File: config.mk
export PLATFORM = asap7
export DESIGN_NAME = jam_cost_table
export DESIGN_NICKNAME = d
export VERILOG_FILES = /design/src/rtl/jam_cost_table.sv
export SDC_FILE = /design/constraint.sdc
export NUM_CORES = 1
export LEC_CHECK = 0
export ABC_AREA = 1
export BUFFER_PORTS_ARGS = -buffer_cell BUFx2_ASAP7_75t_R
export CAP_MARGIN = 20
export CORE_ASPECT_RATIO = 0.7
export CORE_MARGIN = 2.5
export CORE_UTILIZATION = 59
export CORNER = BC
export CTS_BUF_LIST = BUFx8_ASAP7_75t_R
export DETAILED_ROUTE_END_ITERATION = 8
export GPL_TIMING_DRIVEN = 0
export PLACE_DENSITY = 0.81
export SETUP_SLACK_MARGIN = 15.0
export SYNTH_ARGS = -nofsm -noshare
export SYNTH_HDL_FRONTEND = slang
export SYNTH_SLANG_ARGS = --single-unit
File: constraint.sdc
# times in ps, capacitances in fF
create_clock -name CLK -period 1270 [get_ports CLK]
set_clock_uncertainty 20 [all_clocks]
set_input_delay 63.5 -clock CLK [delete_from_list [all_inputs] [get_ports CLK]]
set_output_delay 63.5 -clock CLK [all_outputs]
set_load 10 [all_outputs]
File: src/rtl/jam_cost_table.sv
// jam_cost_table: front end that loads the 8x8 worker/job cost matrix for the
// assignment engine. It keeps the engine in reset until all 64 costs are
// stored, then serves combinational cost lookups while the engine runs, and
// parks once the engine reports completion.
//
// state | meaning
// ------+---------------------------------------------------------------
// LOAD  | accepting cost beats (row-major), engine held in reset
// ARM   | matrix complete, one settling cycle before releasing the engine
// RUN   | engine out of reset, lookups valid, waiting for jam_valid
// DONE  | engine finished, engine back in reset, waiting for clear
module jam_cost_table (
  input  logic        CLK,
  input  logic        RST,
  input  logic        in_valid,
  output logic        in_ready,
  input  logic [6:0]  in_data,
  input  logic        clear,
  input  logic [2:0]  W,
  input  logic [2:0]  J,
  output logic [6:0]  Cost,
  output logic        jam_rst,
  input  logic        jam_valid,
  output logic        loaded,
  output logic        done,
  output logic [12:0] total
);

  typedef enum logic [1:0] {
    S_LOAD = 2'd0,
    S_ARM  = 2'd1,
    S_RUN  = 2'd2,
    S_DONE = 2'd3
  } state_t;

  state_t     state;
  logic [5:0] cnt;
  logic [6:0] mem [0:63];
  logic       beat_accept;

  // in_ready is a registered copy of (state == LOAD), so it doubles as the
  // accept qualifier without adding a combinational path from the inputs.
  assign beat_accept = in_valid & in_ready & ~clear;

  // Sequencer: state, beat counter, running total and all registered outputs.
  // clear is checked first so it wins over a same-edge beat or jam_valid.
  always_ff @(posedge CLK or posedge RST) begin
    if (RST) begin
      state    <= S_LOAD;
      cnt      <= 6'd0;
      total    <= 13'd0;
      in_ready <= 1'b1;
      jam_rst  <= 1'b1;
      loaded   <= 1'b0;
      done     <= 1'b0;
    end else if (clear) begin
      state    <= S_LOAD;
      cnt      <= 6'd0;
      total    <= 13'd0;
      in_ready <= 1'b1;
      jam_rst  <= 1'b1;
      loaded   <= 1'b0;
      done     <= 1'b0;
    end else begin
      case (state)
        S_LOAD: begin
          if (beat_accept) begin
            cnt   <= cnt + 6'd1;
            total <= total + {6'd0, in_data};
            if (cnt == 6'd63) begin
              state    <= S_ARM;
              in_ready <= 1'b0;
            end
          end
        end
        S_ARM: begin
          state   <= S_RUN;
          jam_rst <= 1'b0;
          loaded  <= 1'b1;
        end
        S_RUN: begin
          if (jam_valid) begin
            state   <= S_DONE;
            jam_rst <= 1'b1;
            loaded  <= 1'b0;
            done    <= 1'b1;
          end
        end
        S_DONE: begin
          state <= S_DONE;
        end
        default: begin
          state    <= S_LOAD;
          cnt      <= 6'd0;
          total    <= 13'd0;
          in_ready <= 1'b1;
          jam_rst  <= 1'b1;
          loaded   <= 1'b0;
          done     <= 1'b0;
        end
      endcase
    end
  end

  // Cost storage: written only by accepted load beats; clear leaves it intact.
  always_ff @(posedge CLK or posedge RST) begin
    if (RST) begin
      for (int i = 0; i < 64; i++) begin
        mem[i] <= 7'd0;
      end
    end else if (beat_accept) begin
      mem[cnt] <= in_data;
    end
  end

  // Engine lookup path has no register stage.
  assign Cost = mem[{W, J}];

endmodule

=== Word-level counts from Yosys, hierarchy flattened ===
Cells that the tools add are included.

* Flip-flop bits (word level): 473

* Reductions and logical operators: 13
* Equal/unequal tests: 7
* $lt $le $gt $ge: 3
* Add/sub/neg operators: 2
* Mux-type cells: 29
* Bitwise gates (word level): 5

{| class="wikitable"
|+ Operators with widths
! cell !! count
|-
| bitwise mux 448 bit || 1
|-
| binary-select mux 7 bit (select 6 bit) || 1
|-
| demux 7 bit (select 6 bit) || 1
|-
| 2-to-1 mux 13 bit || 3
|-
| 2-to-1 mux 7 bit || 3
|-
| 2-to-1 mux 6 bit || 3
|-
| greater-or-equal comparator 7 bit (second input constant) || 2
|-
| NOT 6 -> 7 bit || 2
|-
| adder 13 x 7 -> 13 bit || 1
|-
| 2-to-1 mux 1 bit || 10
|-
| nonzero test 2 bit || 5
|-
| != test 3 bit (second input constant) || 3
|-
| 2-to-1 mux 2 bit || 4
|-
| one-hot mux 2 bit (4 select lines) || 1
|-
| less-than comparator 7 x 1 -> 1 bit (second input constant) || 1
|-
| adder 6 x 1 -> 6 bit (second input constant) || 1
|-
| equality test 6 bit (second input constant) || 1
|-
| AND reduction 2 bit || 3
|-
| AND reduction 3 bit || 2
|-
| equality test 2 bit (second input constant) || 2
|-
| one-hot mux 1 bit (2 select lines) || 2
|-
| nonzero test 3 bit || 1
|-
| bitwise AND 1 bit || 2
|-
| equality test 2 x 1 -> 1 bit (second input constant) || 1
|-
| other kinds (3) || 3
|}

=== Longest topological paths before layout ===
Gate-level depths: netlist (run 1).

* Depth after elaboration: 6
* Depth in mapped cells: 11

=== Worst setup path after synthesis (run 1) ===
No wires, ideal clock.

* Kind: input port to output port
* Start: in J[0]
* End: out Cost[0]
* Data arrival time: 229.2 ps
* Stages: 11
* Slack: 957.3 ps
* Path through: BUFx2 -> INVx1 -> BUFx3 -> BUFx2 -> OAI21x1 -> OAI21x1 -> NOR2x1 -> OAI21x1 -> AOI21x1 -> OAI21x1 -> NAND2x1

* Cells in the longest elaborated chain, start to end: 4

{| class="wikitable"
|+ RTL lines
! what !! RTL line !! source
|-
| start: declaration || 20 || <nowiki>input logic [2:0] J,</nowiki>
|-
| NOT 6 -> 7 bit (not written as such) || 117 || <nowiki>assign Cost = mem[{W, J}];</nowiki>
|-
| binary-select mux 7 bit (select 6 bit) || 117 ||
|-
| 2-to-1 mux 7 bit (not written as such) (2 in series) || 117 ||
|-
| end: declaration || 21 || <nowiki>output logic [6:0] Cost,</nowiki>
|}

No other way between the ends. The select of a mux whose other input is x is not followed.

=== Worst setup path after layout (run 1) ===
* Start: in J[0]
* End: out Cost[1]

Same word-level chain as after synthesis.

==> results of run 1 <==
[worst max-delay path: stages]
cell and delay, ps:
BUFx2 18, INVx1 11, BUFx3 25, BUFx2 35, OAI21x1 16, OAI21x1 11, NOR2x1 14, OAI21x1 10
AOI21x1 16, OAI21x1 13, NAND2x1 19, BUFx2 30
[power groups by stage]
stage / Combinational, mW / Sequential (mW) / Clock [mW]
floorplan: 0.178 / 0.499 / 0
global placement: 0.211 / 0.506 / 0
detailed placement: 0.215 / 0.488 / 0
CTS: 0.216 / 0.478 / 0.456
global route: 0.227 / 0.479 / 0.475
finish: 0.220 / 0.479 / 0.457
[synthesized netlist by cell type (9+ instances only)]
library cell  count
DFFASRHQNx1     473
NOR2x1          472
NAND2x1         376
OA21x2          342
OAI21x1         309
INVx1           152
BUFx2           117
AO21x1          109
AOI211x1        106
NAND2x2          52
BUFx3            42
AOI21x1          35
BUFx4f           29
AND3x1           20
BUFx6f           19
AO21x2           12
AND2x4            9
[per-stage QoR]
stage | instances | total power [mW] | worst slack [ps] | hold WS (ps)
after floorplan | 3202 | 0.678 | 571 | 16.3
after global placement | 3429 | 0.716 | 384 | 17.6
after detailed placement | 3434 | 0.703 | 894 | 18.7
after CTS | 3535 | 1.15 | 894 | 7.53
after global routing | 3535 | 1.18 | 884 | 9.71
final | 3535 | 1.16 | 889 | 12.1
[routing by layer]
layer  GRT usage, %  vias up  part of all wire [%]
M7                0        -                     0
M6                0        0                 0.068
M5             2.07       12                   2.3
M4             6.06      245                    20
M3             22.8     2856                    45
M2             30.5    15700                    33
M1                -     9574                     -
[final cells by class]
cell class / count / area, µm²
Timing Repair Buffer: 42 / 4.30
Sequential cell: 473 / 179
Clock inverter: 25 / 1.47
Fill cell: 3280 / 218
Tap cell: 198 / 5.77
Clock buffer: 68 / 11.9
Multi-Input combinational cell: 1880 / 194
Tie cell: 473 / 20.7
Buffer: 221 / 19.9
Inverter: 155 / 6.91
[sequential cells by signal (all words and copies together), names as in the netlist]
| signal | count |
|---|---|
| state | 2 |
| done | 1 |
| jam_rst | 1 |
| loaded | 1 |
| in_ready | 1 |
| mem | 448 |
| cnt | 6 |
| total | 13 |
[cell families (layout without fill, tap and decap cells)]
| kind of cell | after synthesis | count (layout) | share of synthesized area [%] |
|---|---|---|---|
| other | 1 | 473 | 0.0109 |
| adder cells (fa/ha/maj) | 2 | 2 | 0.0838 |
| buffers and inverters | 376 | 511 | 6.68 |
| flip-flops | 473 | 473 | 44.8 |
| XOR/XNOR | 11 | 11 | 0.441 |
| AND/OR/NAND/NOR | 946 | 946 | 21.7 |
| AO/OA/AOI/OAI | 921 | 921 | 26.3 |
[final timing paths]
path                                 start  endpoint  cells past startpoint
max in group asynchronous              RST   mem[84]                      6
worst min-delay path            in_data[1]  total[1]                      4
worst min register to register    total[1]  total[1]                      1
min in group asynchronous              RST  mem[309]                      5
worst max register to register      cnt[2]   mem[83]                      7
worst max-delay path                  J[0]   Cost[1]                     12
==> flow_metrics.tcl, run 1 <==
set metrics [dict create \
    outcome "complete, no violations" \
    clock_path_buffers 3 \
    grt_pass1_vias 24300 \
    drive_gt1_share_pct 23.8 \
    p_sw_mw 0.374 \
    crit_arrival_ps 298 \
    via_per_inst 8.03 \
    p_seq_share_pct 41.4 \
    finalWirelength_um 10300 \
    syn-cell-area_um2 400 \
    post-synth-top-area-cell "DFFASRHQNx1" \
    p_comb_share_pct 19.0 \
    ys_top_cells_by_area "DFFASRHQNx1 (45%), NOR2x1 (10%), OAI21x1 (9.0%)" \
    cts_tree "built" \
    htreeDepth 2 \
    tightest_slew_ps 257 \
    synthDistinctLibCells 40 \
    vias 28400 \
    power_density_nw_per_um2 2600 \
    clock-root-buffer "BUFx8" \
    die_y_um 26.8 \
    nets 3317 \
    switching_share_pct 32.4 \
    fin_crit_sh_pct 30.0 \
    synth_top_area_share_pct 44.8 \
    postRouteAntennaNets 0 \
    crit_path_max_fanout 10 \
    ioPinCount 42 \
    finalSetupTns_ps 0 \
    synthesis.instances 2730 \
    drv_cap 0 \
    final_util_pct 67.1 \
    grt_pass1_wl_um 15000 \
    finalMaxSlewViolations 0 \
    postCtsHoldBufs 8 \
    cts_sinks 473 \
    max_freq_ghz 2.62 \
    rrSetupSlack_ps 998 \
    fin_area_um2 445 \
    peakVddDrop_mv 1.05 \
    dieArea_um2 968 \
    cts_made_buffers 52 \
    ys.flop_type "DFFASRHQNx1" \
    grt_use_total_pct 12.4 \
    p_int_mw 0.781 \
    ctsResizeCount 0 \
    placed_cell_area_um2 431 \
    io_buffers 29 \
    rows 79 \
    rsz0062_at_grt "no" \
    period_minus_slack_ps 381 \
    syn_area_per_cell_um2 0.147 \
    critPathKind "input pin to primary output" \
    cts_post_setup_buffers_inserted 0 \
    clkTransAtPathRegs_ps 12 \
    synthArstFlopShare_pct 100 \
    ys_ff_latch 473 \
    layout-area-overhead-vs-synth_pct 11.0 \
    wire_per_inst_um 2.92 \
    yosysWarnings 1 \
    setup_viol 0 \
    gp_congestion 0.615 \
    dr_wl_m3_um 4620 \
    hold_class "input pin to flop" \
    final_cell_mix "DFFASRHQNx1 (473), TIEHIx1 (473), NOR2x1 (472)" \
    route.detailed.drc 0 \
    cp-start-kind "input pin" \
    start_util_pct 60.5 \
    route.m4.wl_um 2090 \
    p_leak_nw 244 \
    final-hold-violation-count 0 \
    cp.required_ps 1187 \
    dr.pass1.iters 4 \
    end_kind "primary output" \
    grt_overflow 0 \
    pwr-share-clk_pct 39.6 \
    drtIter0Drc 699 \
    ys_seq_area_share_pct 44.8 \
    die_x_um 36.1 \
    slew-limit-headroom_pct 19.8 \
    place_hpwl_um 7550 \
    core-area_um2 662 \
    antennaDiodeCount 0 \
    grt_max_degree 105 \
    m2Wirelength_um 3370 \
    clk_latency_ps 71 \
]
Power figures use the tool's default switching activity.
==> inputs of run 2 (changes only) <==
--- a/config.mk
+++ b/config.mk
@@ -5,17 +5,17 @@
 export SDC_FILE = /design/constraint.sdc
 export NUM_CORES = 1
 export LEC_CHECK = 0
-export ABC_AREA = 1
+export ABC_AREA = 0
 export BUFFER_PORTS_ARGS = -buffer_cell BUFx2_ASAP7_75t_R
 export CAP_MARGIN = 20
 export CORE_ASPECT_RATIO = 0.7
 export CORE_MARGIN = 2.5
-export CORE_UTILIZATION = 59
+export CORE_UTILIZATION = 63
 export CORNER = BC
 export CTS_BUF_LIST = BUFx8_ASAP7_75t_R
 export DETAILED_ROUTE_END_ITERATION = 8
 export GPL_TIMING_DRIVEN = 0
-export PLACE_DENSITY = 0.81
+export PLACE_DENSITY = 0.82
 export SETUP_SLACK_MARGIN = 15.0
 export SYNTH_ARGS = -nofsm -noshare
 export SYNTH_HDL_FRONTEND = slang
==> constraint.sdc (replaced) <==
# times in ps, capacitances in fF
create_clock -name CLK -period 390 [get_ports CLK]
set_clock_uncertainty 20 [all_clocks]
set_input_delay 19.5 -clock CLK [delete_from_list [all_inputs] [get_ports CLK]]
set_output_delay 19.5 -clock CLK [all_outputs]
set_load 10 [all_outputs]
==> run 2 against run 1 <==
  * The run now ends with max-slew violations unresolved
  * Routed wire length shrank 5.2%
  * Combinational power rose to 2.9 times the previous value
  * Via count decreased by 1.3%
  * Critical path depth down 6
  * Die area fell by 11%
  * Sequential share of layout area is 2.7 points higher
  * Synthesized area down 7.6%
  * Largest power group unchanged
==> flow_metrics.tcl, run 2 <==
set metrics [dict create \
    cp.required_ps 351 \
    post-synth-top-area-cell "DFFASRHQNx1" \
    m2Wirelength_um 2990 \
    ys_top_cells_by_area "DFFASRHQNx1 (48%), NAND2x1 (17%), OA21x2 (13%)" \
    wire_per_inst_um 2.87 \
    grt_max_degree 130 \
    critPathKind "flop to primary output" \
    reg.largest.list "mem (448), total (13), cnt (6)" \
    die_x_um 34.0 \
    cts_post_setup_buffers_inserted 0 \
    final-hold-violation-count 0 \
    nets 3211 \
    clock-root-buffer "BUFx8" \
    synth_top_area_share_pct 48.5 \
    grt_use_total_pct 13.2 \
    power_density_nw_per_um2 9040 \
    synthDistinctLibCells 40 \
    gp_congestion 0.633 \
    grt_pass1_vias 23900 \
    top_layer "M6" \
    via_per_inst 8.21 \
    pre_cts_ws_ps 79.3 \
    crit_arrival_ps 280 \
    dr.pass1.iters 6 \
    synthesis.instances 2576 \
    fin_ws_ps 70.4 \
    rows 74 \
    core-area_um2 577 \
    clkTransAtPathRegs_ps 12 \
    cp-startpoint "mem[252]" \
    finalWirelength_um 9790 \
    final_cell_mix "NAND2x1 (710), DFFASRHQNx1 (473), TIEHIx1 (473)" \
    cts_tree "built" \
    io_buffers 39 \
    synthArstFlopShare_pct 100 \
    fin_crit_sh_pct 81.9 \
    cp-start-kind "flop" \
    rsz0062_at_grt "no" \
    layout-area-overhead-vs-synth_pct 12.7 \
    grt_pass1_wl_um 14300 \
    stdcell_count 3413 \
    htreeDepth 2 \
    crit_path_max_fanout 2 \
    path_cells "NAND2x1 > OA211x2 > OR5x1 > AO33x2 > AO21x1 > BUFx2" \
    reg2reg_depth 6 \
    start_util_pct 64.1 \
    ioPinCount 42 \
    postRouteAntennaNets 0 \
    dpl.cell_count 3276 \
    drv_cap 0 \
    cp_slowest_cell "DFFASRHQNx1" \
    syn_area_per_cell_um2 0.144 \
    top_register "mem" \
    end_kind "primary output" \
    final_util_pct 72.2 \
    cts_sinks 473 \
    violations "max-slew violations" \
    tightest_slew_ps 349 \
    route.detailed.drc 0 \
    antennaDiodeCount 0 \
    crit_path_end "Cost[0]" \
    syn-cell-area_um2 370 \
    netlist_top_cells_count "NAND2x1 (710), DFFASRHQNx1 (473), OA21x2 (459), INVx1 (188), BUFx2 (182)" \
    drive_gt1_share_pct 35.1 \
    period_minus_slack_ps 320 \
    dr_wl_m3_um 4350 \
    drtIter0Drc 868 \
    dieArea_um2 858 \
    cts_made_buffers 51 \
    clk_latency_ps 70 \
    rrSetupSlack_ps 105 \
    reg2reg_from "cnt[2]" \
    yosysWarnings 1 \
    max_freq_ghz 3.13 \
    total_power_mw 3.77 \
    vias 28000 \
    clock_path_buffers 3 \
    setup_viol 0 \
    cp.depth 6 \
    slew-limit-headroom_pct -8.95 \
    hold_class "input pin to asynchronous set/reset pin" \
    crit_family "compound AO/OA/AOI/OAI gates" \
    rr_endpoint "mem[181]" \
    final_common_cell "NAND2x1" \
    p_leak_nw 244 \
    outcome "complete, but fails checks" \
    synth_most_common_cell "NAND2x1" \
    route.m4.wl_um 2160 \
    cp_num_buf_inv 1 \
    ys_ff_latch 473 \
    largest_reg_flops 448 \
    finalMaxSlewViolations 34 \
    ys.flop_type "DFFASRHQNx1" \
    peakVddDrop_mv 3.33 \
    ys_seq_area_share_pct 48.5 \
    max_stage_delay_ps 47 \
    place_hpwl_um 6960 \
    finalSetupTns_ps 0 \
    grt_overflow 0 \
    die_y_um 25.3 \
]
-- run 2: changes by cell type in the layout (fill, tap and decap cells not counted), moves of 102 or more --
| cell | before | now |
|---|---|---|
| OA211x2 | 2 | 159 |
| NAND2x1 | 376 | 710 |
| NOR2x1 | 472 | 11 |
| OAI21x1 | 309 | 21 |
| OA21x2 | 342 | 459 |
| AOI211x1 | 106 | 4 |
| BUFx2 | 154 | 268 |
-- run 2: cells by family (layout without fill, tap and decap cells) --
group	count (synthesis)	after routing	share of synthesized area [%]
AOI/OAI and AO/OA	742	742	21.6
xor gates and xnor gates	5	5	0.217
adders and majority gates	3	3	0.126
buffers and inverters	424	603	7.15
DFF	473	473	48.5
other	1	473	0.0118
and+or+nand+nor	928	928	22.4
-- run 2: tightest hold or removal path: cells and delay by family --
family	cells	cell delay (ps)
buf+inv	7	91
-- run 2: worst min-delay path by stage --
stage,startpoint,to,slack (ps),cells past startpoint
after floorplan,clear,total[11],8,2
after global placement,clear,total[11],9,2
after detailed placement,clear,total[11],10,2
after CTS,in_data[1],total[1],0.02,7
after global routing,in_data[5],total[5],3,6
final,RST,mem[220],4,7
-- run 2: report_power, final --
part	total, mW	internal (mW)	switching (mW)
sequential	1.71	1.65	0.0650
combinational	0.632	0.263	0.369
clock	1.42	0.764	0.656
-- run 2: through the flow --
stage | area [µm²] | hold slack, ps
after global placement | 399 | 9.23
after detailed placement | 400 | 9.64
after global routing | 417 | 2.76
final | 417 | 3.56
after CTS | 416 | 0.0201
after floorplan | 391 | 7.50
-- run 2: final cells by class --
cell class / instances / area, µm²
clock buffer: 65 / 11.4
timing repair buffer: 91 / 8.08
clock inverter: 23 / 1.15
multi-input combinational: 1678 / 164
sequential: 473 / 179
tie: 473 / 20.7
inverter: 191 / 8.54
tap: 186 / 5.42
buffer: 233 / 18.1
fill: 2959 / 160
-- run 2: routing by layer --
| metal | global-route usage, % | vias to the layer above |
|---|---|---|
| M3 | 24.4 | 3082 |
| M7 | 0 | - |
| M2 | 32.6 | 15300 |
| M5 | 2.19 | 28 |
| M1 | - | 9344 |
| M6 | 0 | 0 |
| M4 | 6.34 | 301 |
-- run 2: timing repair --
item	in CTS	in global routing
endpoints found under the setup margin	0	0
hold buffers	48	0
hold endpoints to repair	203	0
